<file path="config.mk">
export PLATFORM = asap7
export DESIGN_NAME = waveform_sequencer
export DESIGN_NICKNAME = d
export VERILOG_FILES = /design/src/rtl/waveform_sequencer.sv
export SDC_FILE = /design/constraint.sdc
export NUM_CORES = 1
export LEC_CHECK = 0
export ABC_AREA = 1
export BUFFER_PORTS_ARGS = -buffer_cell BUFx2_ASAP7_75t_R
export CORE_MARGIN = 3
export CORE_UTILIZATION = 55
export CORNER = TC
export CTS_CLUSTER_SIZE = 30
export DETAILED_ROUTE_END_ITERATION = 12
export HOLD_SLACK_MARGIN = 10.0
export MAX_ROUTING_LAYER = M5
export PLACE_DENSITY = 0.78
export SLEW_MARGIN = 25
export SYNTH_ARGS = -nofsm -noshare
export SYNTH_HDL_FRONTEND = slang
export SYNTH_SLANG_ARGS = --single-unit
</file>
<file path="constraint.sdc">
# times in ps, capacitances in fF
create_clock -name clock -period 970 [get_ports clock]
set_clock_uncertainty 20 [all_clocks]
set_input_delay 145.5 -clock clock [delete_from_list [all_inputs] [get_ports clock]]
set_output_delay 145.5 -clock clock [all_outputs]
set_load 1 [all_outputs]
</file>
<file path="src/rtl/waveform_sequencer.sv">
// waveform_sequencer: burst phase generator feeding a sine/cosine lookup.
// A start latches period/cycles, a restoring divider derives the phase
// increment inc = floor(2^24 / (CLK_PER_US*period)), then a 24-bit phase
// accumulator runs until the requested number of wraps or a stop.
// Optional feature macro: WAVEFORM_SEQUENCER_RETUNE_EN (background re-divide
// when period changes mid-run, phase-continuous).
module waveform_sequencer #(
  parameter int CLK_PER_US = 10
) (
  input  logic        clock,
  input  logic        reset,
  input  logic        start,
  input  logic        stop,
  input  logic [7:0]  period,
  input  logic [7:0]  cycles,
  output logic [12:0] p1,
  output logic        phase_valid,
  output logic        busy,
  output logic        wrap,
  output logic        done,
  output logic        err
);

  typedef enum logic [1:0] {IDLE, CALC, RUN, DONE} state_t;

  state_t      state;
  logic [7:0]  cycles_lat;
  logic [11:0] den;
  logic [11:0] rem;
  logic [23:0] quo;
  logic [4:0]  div_cnt;
  logic [23:0] inc;
  logic [23:0] acc;
  logic [7:0]  wrap_cnt;
`ifdef WAVEFORM_SEQUENCER_RETUNE_EN
  logic [7:0]  period_lat;
  logic        bg_busy;
`endif

  // Divider step, accumulator sum and wrap bookkeeping.
  logic [11:0] den_new;
  logic [12:0] rem_shift;
  logic [12:0] rem_diff;
  logic        q_bit;
  logic [11:0] rem_step;
  logic [23:0] quo_step;
  logic        div_last;
  logic [24:0] acc_sum;
  logic        carry;
  logic        final_wrap;
  logic [7:0]  wrap_cnt_inc;
  logic [1:0]  div_unused;

  assign den_new = 12'(CLK_PER_US) * {4'd0, period};

  // One restoring-division step; the dividend 2^24 contributes a 1 only on the first step.
  always_comb begin
    rem_shift = {rem, (div_cnt == 5'd0)};
    rem_diff  = rem_shift - {1'b0, den};
    q_bit     = (rem_shift >= {1'b0, den});
    rem_step  = q_bit ? rem_diff[11:0] : rem_shift[11:0];
    quo_step  = {quo[22:0], q_bit};
    div_last  = (div_cnt == 5'd24);
  end

  // Leading quotient bit is always zero for any legal denominator (>= 2).
  assign div_unused = {quo[23], rem_diff[12]};

  assign acc_sum      = {1'b0, acc} + {1'b0, inc};
  assign carry        = acc_sum[24];
  assign final_wrap   = carry && (cycles_lat != 8'd0) &&
                        ((9'(wrap_cnt) + 9'd1) == {1'b0, cycles_lat});
  assign wrap_cnt_inc = (wrap_cnt == 8'hFF) ? 8'hFF : wrap_cnt + 8'd1;

  // acc is held at zero outside RUN, so p1 reads zero there.
  assign p1 = acc[23:11];

  // Sequencer FSM with registered status outputs.
  always_ff @(posedge clock) begin
    if (!reset) begin
      state       <= IDLE;
      cycles_lat  <= 8'd0;
      den         <= 12'd0;
      rem         <= 12'd0;
      quo         <= 24'd0;
      div_cnt     <= 5'd0;
      inc         <= 24'd0;
      acc         <= 24'd0;
      wrap_cnt    <= 8'd0;
      phase_valid <= 1'b0;
      busy        <= 1'b0;
      wrap        <= 1'b0;
      done        <= 1'b0;
      err         <= 1'b0;
`ifdef WAVEFORM_SEQUENCER_RETUNE_EN
      period_lat  <= 8'd0;
      bg_busy     <= 1'b0;
`endif
    end else begin
      wrap <= 1'b0;
      done <= 1'b0;
      case (state)
        IDLE: begin
          if (start && !stop) begin
            if (period == 8'd0) begin
              err <= 1'b1;
            end else begin
              err        <= 1'b0;
              cycles_lat <= cycles;
              den        <= den_new;
              rem        <= 12'd0;
              quo        <= 24'd0;
              div_cnt    <= 5'd0;
              busy       <= 1'b1;
              state      <= CALC;
`ifdef WAVEFORM_SEQUENCER_RETUNE_EN
              period_lat <= period;
              bg_busy    <= 1'b0;
`endif
            end
          end
        end
        CALC: begin
          if (stop) begin
            busy  <= 1'b0;
            state <= IDLE;
          end else begin
            rem     <= rem_step;
            quo     <= quo_step;
            div_cnt <= div_cnt + 5'd1;
            if (div_last) begin
              inc         <= quo_step;
              acc         <= 24'd0;
              wrap_cnt    <= 8'd0;
              phase_valid <= 1'b1;
              state       <= RUN;
            end
          end
        end
        RUN: begin
          if (stop) begin
            // Abort wins even over a coinciding final wrap.
            acc         <= 24'd0;
            phase_valid <= 1'b0;
            busy        <= 1'b0;
            state       <= IDLE;
          end else if (final_wrap) begin
            acc         <= 24'd0;
            wrap_cnt    <= wrap_cnt_inc;
            phase_valid <= 1'b0;
            busy        <= 1'b0;
            wrap        <= 1'b1;
            done        <= 1'b1;
            state       <= DONE;
          end else begin
            acc  <= acc_sum[23:0];
            wrap <= carry;
            if (carry) begin
              wrap_cnt <= wrap_cnt_inc;
            end
`ifdef WAVEFORM_SEQUENCER_RETUNE_EN
            // Background re-divide: acc keeps using the old inc until the result lands.
            if (period != period_lat) begin
              if (period == 8'd0) begin
                err     <= 1'b1;
                bg_busy <= 1'b0;
              end else begin
                period_lat <= period;
                den        <= den_new;
                rem        <= 12'd0;
                quo        <= 24'd0;
                div_cnt    <= 5'd0;
                bg_busy    <= 1'b1;
              end
            end else if (bg_busy) begin
              rem     <= rem_step;
              quo     <= quo_step;
              div_cnt <= div_cnt + 5'd1;
              if (div_last) begin
                inc     <= quo_step;
                bg_busy <= 1'b0;
              end
            end
`endif
          end
        end
        DONE: begin
          state <= IDLE;
        end
        default: begin
          state <= IDLE;
        end
      endcase
    end
  end

endmodule

</file>
# --- Word level (Yosys, flattened, before mapping) ---
# Cells that the tools add are included.
word_totals:
  register_bits: 122
  out_inout_bits: 18
  wordCells: 105
op_classes:
  n_addsub: 5
  n_mul: 1
  n_lt_le_gt_ge: 1
  n_eq_ne: 15
  n_mux: 44
  bitwise_logic: 4
  reduce_logical: 21
op_table:
  columns: ["operator", "n"]
  rows:
  - ["two-way mux 24 bit", 4]
  - ["two-way mux 23 bit", 3]
  - ["two-way mux 12 bit", 4]
  - ["two-way mux 8 bit", 6]
  - ["one-hot mux 24 bit (2 select lines)", 1]
  - ["one-hot mux 23 bit (2 select lines)", 1]
  - ["adder 24 x 24 -> 25 bit", 1]
  - ["one-hot mux 12 bit (2 select lines)", 1]
  - ["one-hot mux 8 bit (2 select lines)", 1]
  - ["two-way mux 5 bit", 3]
  - ["greater-or-equal comparator 13 x 12 -> 1 bit", 1]
  - ["two-way mux 2 bit", 6]
  - ["inequality test 2 bit, second input constant", 6]
  - ["AND reduction 4 bit", 3]
  - ["subtractor 12 bit", 1]
  - ["multiplier 3 x 8 -> 11 bit, first input constant", 1]
  - ["two-way mux 1 bit", 10]
  - ["one-hot mux 5 bit (2 select lines)", 1]
  - ["AND reduction 5 bit", 2]
  - ["adder 8 x 1 -> 9 bit, second input constant", 1]
  - ["equality test 9 x 8 -> 1 bit", 1]
  - ["inequality test 3 bit, second input constant", 3]
  - ["AND reduction 3 bit", 3]
  - ["adder 8 x 1 -> 8 bit, second input constant", 1]
  - ["other kinds (19)", 26]

# --- Longest topological paths before layout ---
# Gate-level depths: netlist of run 1.
depth:
  ltp_word: 6
  ltp_mapped: 14

# --- Least setup slack after synthesis of run 1 ---
# Ideal clock, no wire load.
synth_path:
  path_kind: "input to register"
  startpoint: "input period[3]"
  endpoint: "register den[10]"
  setup_time_ps: 20.4
  arrival_time_ps: 420.6
  slack_ps: 509.0
  stages: 12
  path_buffers: 0
  path_cell_list: "XOR2x2 AND2x2 FAx1 INVx1 FAx1 FAx1 INVx1 NOR2x1 AO221x1 INVx1 OA21x2 AO32x1"
synth_via:
  elab_chain_cells: 3
synth_rtl:
  columns: ["element", "line_no", "text"]
  rows:
  - ["from (decl)", "14", "input logic [7:0] period,"]
  - ["parallel branches: the longest is 3 deep, another holds multiplier 3 x 8 -> 11 bit", null, null]
  - ["to (signal assigned)", "110", "den <= den_new;"]
  - ["to (decl)", "28", "logic [11:0] den;"]
# Parallel ways; which one is timed is not known.
# A chain may end at the register's enable or synchronous reset.

# --- Final worst setup path of run 1 ---
layout_path:
  startpoint: "input stop"
  endpoint: "register acc[0]"
layout_via:
  elab_chain_cells: 2
layout_rtl:
  columns: ["element", "line_no", "text"]
  rows:
  - ["from (decl)", "13", "input logic stop,"]
  - ["two-way mux 24 bit / inequality test 2 bit (equally long branches)", null, null]
  - ["one-hot mux 24 bit (2 select lines) / AND reduction 3 bit (equally long branches)", null, null]
  - ["to (signal assigned)", "156", "acc <= acc_sum[23:0];"]
  - ["to (decl)", "33", "logic [23:0] acc;"]
# Several ways; a longest one is shown, not always the timed one.

==> results of run 1 <==
[final cells by class]
type,count,area [um^2],share of cell area [%]
multi-input cells,701,76.49,58.30
flip-flops and latches,122,35.58,27.12
inverters,153,6.926,5.279
clock buffers,30,5.336,4.068
repair buffers,44,3.543,2.701
well taps,108,3.149,2.401
clock inverters,2,0.1750,0.1334
[power by group through the flow]
stage / Sequential [mW] / Clock, mW / Combinational [mW]
floorplan: 0.164 / 0 / 0.0787
global placement: 0.164 / 0 / 0.0844
detailed placement: 0.164 / 0 / 0.0850
CTS: 0.160 / 0.173 / 0.0853
global route: 0.160 / 0.178 / 0.0902
finish: 0.160 / 0.172 / 0.0860
[per-stage QoR]
stage | cell area [um^2] | instances | total power, mW | hold slack (ps)
4_1_cts | 130.9 | 1158 | 0.4186 | 37.55
5_1_grt | 131.2 | 1160 | 0.4287 | 39.64
6_report | 131.2 | 1160 | 0.4181 | 36.75
3_3_place_gp | 125.1 | 1124 | 0.2488 | 37.43
2_1_floorplan | 123.2 | 1026 | 0.2426 | 34.47
3_5_place_dp | 125.4 | 1126 | 0.2495 | 37.45
[kinds of logic after synthesis]
kind of cell | Yosys count | share of synthesized area (%)
flops | 122 | 28.88
simple gates | 328 | 25.76
xor+xnor | 68 | 8.878
fa+ha+maj | 7 | 1.042
compound gates | 298 | 26.42
buf+inv | 203 | 9.020
[worst max path at each step]
stage | slack, ps | startpoint | end | cells after the start
detailed placement | 246 | stop | acc[0] | 13
finish | 324 | stop | acc[0] | 13
global route | 304 | stop | acc[0] | 13
global placement | 131 | stop | acc[0] | 12
CTS | 331 | stop | acc[0] | 13
floorplan | 509 | period[3] | den[10] | 12
[placed cells by master, fill, tap and decap left out, types with 3 or more instances in the layout]
cell / instances
XOR2x2: 48
NAND2x1: 77
INVx1: 141
FAx1: 5
AND2x2: 82
NAND2x2: 6
NAND3x1: 13
AO21x1: 71
OR2x2: 6
NOR2x2: 5
NOR2x1: 84
INVx2: 8
BUFx3: 3
BUFx2: 42
AOI21x1: 99
OA211x2: 7
OAI21x1: 37
DFFHQNx1: 122
BUFx10: 20
INVx3: 5
AND2x4: 8
XNOR2x2: 18
OR3x1: 19
AO22x1: 23
AND3x1: 18
OA21x2: 53
AOI211x1: 3
BUFx4f: 3
NOR3x1: 4
BUFx6f: 4
[layer usage]
| metal | up-vias | wire [um] |
|---|---|---|
| M7 | - | 0 |
| M6 | 0 | 0 |
| M5 | 0 | 50 |
| M4 | 34 | 138 |
| M3 | 258 | 1083 |
| M2 | 4336 | 877 |
| M1 | 3302 | - |
[registers in the layout (all words and copies together), names as in the netlist]
name         cells
state            2
wrap_cnt         8
rem             12
done             1
quo             23
busy             1
wrap             1
err              1
acc             24
div_cnt          5
den             11
inc             24
phase_valid      1
cycles_lat       8
[worst reg2reg max path: cells and delay by family (launching register included)]
kind	cells	stage delay (ps)
AO/OA/AOI/OAI	2	62
flip-flops	1	65
AND/OR/NAND/NOR	4	207
buffers and inverters	6	260
==> metrics.txt, run 1 <==
status complete, no violations; most numerous cell in the Yosys netlist INVx1; Worst Path Buf+Inv 7; list of most frequent post-synthesis cells 142 x INVx1, 122 x DFFHQNx1, 99 x AOI21x1, 84 x NOR2x1, 82 x AND2x2; WHS Path Cells 1; Worst-Margin Slew 192.2 ps; DRC Markers 0; dpl ws 246.3 ps; Internal 0.3025 mW; sequential group share of total power 38.3%; Async SR Flop Fraction 0%; leading area contributor after synthesis DFFHQNx1; Worst slew margin 39.94%; Hold Vio Cnt, Final 0; Yosys top cell area share 28.88%; total CTS buffers 17; CP cell instances BUFx2 -> INVx1 -> AND3x1 -> BUFx3 -> INVx3 -> NOR2x1 -> BUFx6f -> INVx2 -> NAND2x1 -> INVx1 -> OA21x2 -> NOR2x1 -> OA211x2; reg-to-reg startpoint state[0]; cells on worst reg2reg path 12; peak-usage layer in the global routing report M2; largest net degree at the start of global routing 49; highest clock rate 1547 MHz; Yosys reg bits 122; final setup TNS 0 ps; via/cell ratio 6.836; Starting Density 56.68%; HPWL Detailed 1.644 mm; net count after synthesis 1,051; sequential-to-total area share from yosys stat 28.88%; CTS Sinks 122; Crit Path Category primary input to register; M3 Usage GRT 12.28%; Crit Path Max Fanout 35; M2 global-route usage 13.69%; MaxCap Viol Count 0; Worst path slowest cell NAND2x1; WL/cell 1.853 um; Top FF cell, synth DFFHQNx1; CTS Root Cell BUFx4; first-pass GRT wire length 3.511 mm; final worst-path cycle share 66.63%; TritonCTS clock tree built; cell family with most CP delay buffers and inverters; Nets 1,064; GP Congestion 0.6006; hold-fix buffers at CTS 0; Core Area 217.3 um^2; Synth Warn # 1; Die ar. 439.5 um^2; Post-CTS Setup Bufs 0; highest cell delay on the worst timing path 114 ps; DRT antenna net count 0; Synth cell types 40; std cell rows 54; reg2reg setup slack 339 ps; Buffers on Ports 37; I/O pin total 38; kind of start point of the critical path primary input; worst min path class register to register; Core Util, Final 60.37%; Clock Latency Late Sink 84 ps; DIE WIDTH 20.96 um; CTS clk-pin slew, worst paths 13 ps; Lkg Pwr 127.3 nW; hold endpoint inc[3]; Switching Power 0.1155 mW; Iteration-0 DRC Markers 160; Antenna diodes 0; Slew Limit Fails 0; setup ws final 323.7 ps; filler instances 1,160; R2R Path End acc[0]; ranking of synthesized cells by area DFFHQNx1 29%, AOI21x1 9.4%, XOR2x2 6.3%; Via Count 7,930; maximum vdd drop 1.372 mV; WP data arrival 689 ps; Clk pwr share 41.2%; min-delay src inc[3]; crit end category register; final wirelength 2.150 mm; Detailed Routing Iterations Pass 1 4; post-layout min period 646.3 ps; unrepaired setup endpoints after global routing false; Gate power share 20.6%; H-tree Lvls 4; vias in the first global route 7,419; worst endpoint required time 1012 ps; Syn Area/Cell 0.1201 um^2; die height 20.96 um; All-Layer GR Usage 7.870%; PwrDens 3187 nW/um^2; M4 Use GR 1.748%; gr ovfl total 0; share of layout cells above drive strength 1 30.99%; Clock Path Buffers 2; final setup violation count 0; sw frac 27.62%; synthesized area 123.2 um^2; area delta synth->final 6.510%; Post-Synthesis Cells 1,026; post-CTS sizing 0
(Power assumes the default switching activity.)
==> run 2: changes to the inputs <==
--- a/config.mk
+++ b/config.mk
@@ -5,7 +5,7 @@
 export SDC_FILE = /design/constraint.sdc
 export NUM_CORES = 1
 export LEC_CHECK = 0
-export ABC_AREA = 1
+export ABC_AREA = 0
 export BUFFER_PORTS_ARGS = -buffer_cell BUFx2_ASAP7_75t_R
 export CORE_MARGIN = 3
 export CORE_UTILIZATION = 55
==> constraint.sdc (replaced) <==
# times in ps, capacitances in fF
create_clock -name clock -period 648 [get_ports clock]
set_clock_uncertainty 20 [all_clocks]
set_input_delay 97.2 -clock clock [delete_from_list [all_inputs] [get_ports clock]]
set_output_delay 97.2 -clock clock [all_outputs]
set_load 1 [all_outputs]
==> metrics.txt, run 2 <==
synthesized area 128.5 um^2; sequential-to-total area share from yosys stat 27.68%; Async SR Flop Fraction 0%; Finished Cell Area 133.9 um^2; Hold Vio Cnt, Final 0; std cell rows 55; Via Count 8,952; multi-input logic area 80.95 um^2; TritonCTS clock tree built; Synth cell types 43; post-route total power 0.6094 mW; WP data arrival 520 ps; area delta synth->final 4.186%; filler instances 1,154; first-pass GRT wire length 3.848 mm; DIE WIDTH 21.29 um; final wirelength 2.425 mm; WL/cell 2.156 um; HPWL Detailed 1.777 mm; leading area contributor after synthesis DFFHQNx1; final setup violation count 0; Crit Path Max Fanout 19; Starting Density 56.83%; Clock Latency Late Sink 86 ps; unrepaired setup endpoints after global routing false; total CTS buffers 17; CTS clk-pin slew, worst paths 16 ps; CP cell instances OR4x1 -> OR2x2 -> NAND3x1 -> AND5x2 -> AND3x2 -> AO211x2 -> OAI22x1 -> AND2x2; Yosys reg bits 122; final worst-path cycle share 71.44%; Die ar. 453.1 um^2; list of most frequent post-synthesis cells 122 x DFFHQNx1, 110 x INVx1, 83 x BUFx2, 80 x NAND2x1, 69 x AND2x2; ranking of synthesized cells by area DFFHQNx1 28%, XNOR2x2 6.4%, NAND2x1 5.4%; DRC Markers 0; Crit Path Category register to register; gr ovfl total 0; kind of start point of the critical path register; CTS Sinks 122; Worst path slowest cell DFFHQNx1; final setup TNS 0 ps; Synth Warn # 1; worst endpoint required time 705 ps; I/O pin total 38; Post-Synthesis Cells 1,031; Worst slew margin 47.48%; Top Registers acc x24, inc x24, quo x23; Top FF cell, synth DFFHQNx1; Nets 1,028; highest clock rate 2160 MHz; net count after synthesis 1,056; Lkg Pwr 129.2 nW; Slew Limit Fails 0; Detailed Routing Iterations Pass 1 4; Iteration-0 DRC Markers 282; FF+latch area 35.58 um^2; Buffers on Ports 37; Post-CTS Setup Bufs 0; placed cell area 127.9 um^2; worst min path class primary input to register; most common cell after layout, fill and taps aside DFFHQNx1; crit end category register; post-CTS sizing 0; post-layout min period 463.0 ps; MaxCap Viol Count 0; Worst-Margin Slew 168.1 ps; share of layout cells above drive strength 1 37.44%; CTS Root Cell BUFx4; via/cell ratio 7.957; status complete, no violations; DRT antenna net count 0; largest net degree at the start of global routing 72; Core Area 226.1 um^2; All-Layer GR Usage 8.198%; GP Congestion 0.6013; Syn Area/Cell 0.1247 um^2; highest cell delay on the worst timing path 83 ps; hold-fix buffers at CTS 0; maximum vdd drop 1.716 mV; H-tree Lvls 4; vias in the first global route 8,006; most numerous cell in the Yosys netlist DFFHQNx1; commonest non-fill, non-tap cells in the layout 122 x DFFHQNx1, 110 x INVx1, 80 x NAND2x1; die height 21.29 um; Antenna diodes 0; Clock Path Buffers 2; Yosys top cell area share 27.68%; PwrDens 4551 nW/um^2
run 2: changes by cell type after synthesis, sizes merged, moves of 25 or more:
cell   change
AND3      +25
INV       -43
NOR2      -76
XNOR2     +33
AOI21     -84
BUF       +41
OA211     +46
AO21      -29
MAJ       +26
AO32      +42
run 2: kinds of logic (layout without fill, tap and decap cells):
family	count (synthesis)	count (layout)	synth area share (%)
compound gates	266	266	25.39
xor+xnor	78	78	9.733
fa+ha+maj	33	33	3.653
buf+inv	201	185	9.336
flops	122	122	27.68
simple gates	331	331	24.21
run 2: area by class of cell:
class	instances	area share [%]
Clock buffer	26	4.149
Inverter	110	3.593
Timing Repair Buffer	44	2.515
Clock inverter	5	0.3267
Tap cell	110	2.395
Sequential cell	122	26.57
Multi-Input combinational cell	708	60.45
run 2: layer usage:
metal / share of wire (%) / vias up / global-route usage [%] / wire [um]
M1: - / 3545 / - / -
M2: 40 / 4901 / 14.64 / 967
M3: 48 / 457 / 12.25 / 1166
M4: 9.8 / 49 / 2.233 / 237
M5: 2.2 / 0 / 1.424 / 53
M6: 0 / 0 / - / 0
M7: 0 / - / - / 0
run 2: worst max-delay path, delay by kind of cell (launching register included):
kind	cells	cell delay (ps)
DFF	1	83
and+or+nand+nor	6	243
AOI/OAI and AO/OA	2	102
run 2: path summary, 6_finish.rpt:
kind,startpoint,to,slack [ps],cells past startpoint
setup / recovery,wrap_cnt[1],acc[1],185,8
hold / removal,cycles[2],cycles_lat[2],23,2
setup reg to reg,wrap_cnt[1],acc[1],185,8
hold reg to reg,wrap_cnt[7],wrap_cnt[7],46,1
run 2: stage by stage:
stage,hold slack [ps],cells,setup WS (ps),utilization (%)
after floorplan,42.93,1031,169.9,-
after global placement,46.11,1094,168.3,56.56
after detailed placement,45.62,1094,164.0,56.56
after CTS,21.31,1125,185.8,59.21
after global routing,17.94,1125,173.1,59.21
final,23.33,1125,185.1,59.21
run 2: power by group:
group          total, mW  internal (mW)  switching [mW]  leakage, nW
Sequential         0.237          0.230         0.00629         26.8
Clock              0.279          0.182          0.0974         8.85
Combinational     0.0936         0.0479          0.0456         93.5
Total              0.609          0.460           0.149          129
==> run 3: changes to the inputs <==
--- a/config.mk
+++ b/config.mk
@@ -14,7 +14,7 @@
 export DETAILED_ROUTE_END_ITERATION = 12
 export HOLD_SLACK_MARGIN = 10.0
 export MAX_ROUTING_LAYER = M5
-export PLACE_DENSITY = 0.78
+export PLACE_DENSITY = 0.81
 export SLEW_MARGIN = 25
 export SYNTH_ARGS = -nofsm -noshare
 export SYNTH_HDL_FRONTEND = slang
==> constraint.sdc (replaced) <==
# times in ps, capacitances in fF
create_clock -name clock -period 390 [get_ports clock]
set_clock_uncertainty 20 [all_clocks]
set_input_delay 58.5 -clock clock [delete_from_list [all_inputs] [get_ports clock]]
set_output_delay 58.5 -clock clock [all_outputs]
set_load 1 [all_outputs]
==> metrics.txt, run 3 (synthesized netlist as in run 2, its figures left out) <==
largest net degree at the start of global routing 48; Crit Path Category register to register; DRC Markers 0; final cell count without fillers 1,262; Via Count 9,631; vias in the first global route 8,823; Crit Path Max Fanout 5; Nets 1,164; setup ws final -9.272 ps; WP data arrival 456 ps; DIE WIDTH 21.29 um; Starting Density 56.83%; I/O pin total 38; final setup TNS -91.63 ps; worst endpoint required time 447 ps; Iteration-0 DRC Markers 288; final wirelength 2.665 mm; Clock Path Buffers 2; area delta synth->final 14.91%; post-route total power 1.046 mW; highest cell delay on the worst timing path 56 ps; Top Registers acc x24, inc x24, quo x23; CTS Root Cell BUFx4; Lkg Pwr 156.5 nW; worst min path class primary input to register; TritonCTS clock tree built; commonest non-fill, non-tap cells in the layout 122 x DFFHQNx1, 109 x INVx1, 106 x BUFx3; most common cell after layout, fill and taps aside DFFHQNx1; crit end category register; failing checks negative setup slack; kind of start point of the critical path register; Buffers on Ports 37; Clock Latency Late Sink 85 ps; placed cells 1,196; gr ovfl total 0; H-tree Lvls 4; CTS Sinks 122; Hold Vio Cnt, Final 0; status finished with violations; Slew Limit Fails 0; total CTS buffers 17; GP Congestion 0.6311; Die ar. 453.1 um^2; Worst slew margin 62.15%; via/cell ratio 7.632; CTS clk-pin slew, worst paths 16 ps; WL/cell 2.112 um; share of layout cells above drive strength 1 45.75%; PwrDens 7080 nW/um^2; maximum vdd drop 3.575 mV; Antenna diodes 0; std cell rows 55; All-Layer GR Usage 8.877%; CP cell instances NOR2x1 -> FAx1 -> MAJx2 -> MAJx2 -> OR3x1 -> AO211x2 -> AO211x2 -> AO21x2 -> BUFx6f -> AO32x1 -> AO32x1; dpl ws -45.47 ps; MaxCap Viol Count 0; DRT antenna net count 0; Core Util, Final 65.31%; highest clock rate 2505 MHz; Worst path slowest cell DFFHQNx1; Core Area 226.1 um^2; unrepaired setup endpoints after global routing true; first-pass GRT wire length 4.164 mm; die height 21.29 um; Detailed Routing Iterations Pass 1 4; Worst-Margin Slew 121.1 ps; HPWL Detailed 1.953 mm; final setup violation count 31; post-layout min period 399.3 ps; final worst-path cycle share 102.4%
-- run 3: cell types whose count changed in the layout (fill, tap and decap cells not counted), moves of 3 or more --
cell     change
BUFx4f       -3
NAND2x1      -3
NAND2x2      +3
BUFx3      +100
BUFx6f      +14
BUFx2       +23
-- run 3: path summary, 6_finish.rpt --
path,start,end,slack [ps],cells after the start
max,acc[0],wrap_cnt[6],-9,11
min,cycles[1],cycles_lat[1],19,4
max reg2reg,acc[0],wrap_cnt[6],-9,11
min reg2reg,wrap_cnt[7],wrap_cnt[7],50,1
-- run 3: through the flow --
stage                     cell area (um^2)  hold slack, ps
after detailed placement             138.0           47.61
after CTS                            147.0           15.58
after global routing                 147.7           14.90
after global placement               138.0           49.10
final                                147.7           19.07
after floorplan                      129.6           42.93
-- run 3: repair_timing --
item                       CTS  global route
resized for setup            9             3
hold endpoints to repair    12             0
pin swaps                   13            20
hold buffers                20             0
gates cloned                 2             2
setup buffers                5             7
setup endpoints to repair   39            45
-- run 3: routing by layer --
metal / up-vias / routed length, um / GRT usage (%)
M4: 39 / 295 / 2.123
M7: - / 0 / -
M3: 484 / 1341 / 14.38
M5: 0 / 40 / 1.172
M2: 5290 / 987 / 15.14
M1: 3818 / - / -
M6: 0 / 0 / -
-- run 3: critical path, delay by kind of cell (launching register included) --
family / cells / cell delay [ps]
fa+ha+maj: 3 / 86
simple gates: 2 / 56
flops: 1 / 56
compound gates: 5 / 148
buf+inv: 1 / 23
-- run 3: power by group --
part | total (mW) | switching (mW) | leakage, nW | internal (mW)
clock network | 0.474 | 0.173 | 9.07 | 0.302
logic | 0.181 | 0.0839 | 121 | 0.0967
registers | 0.390 | 0.00766 | 26.8 | 0.383
total | 1.05 | 0.264 | 157 | 0.781
-- run 3: final cells by class --
cell class                 count  area (um^2)
inverter                     110        4.826
fill                        1049        78.46
multi-input combinational    708        81.58
sequential                   122        35.58
timing repair buffer         180        15.95
clock inverter                 8        1.166
clock buffer                  24        5.380
tap                          110        3.208
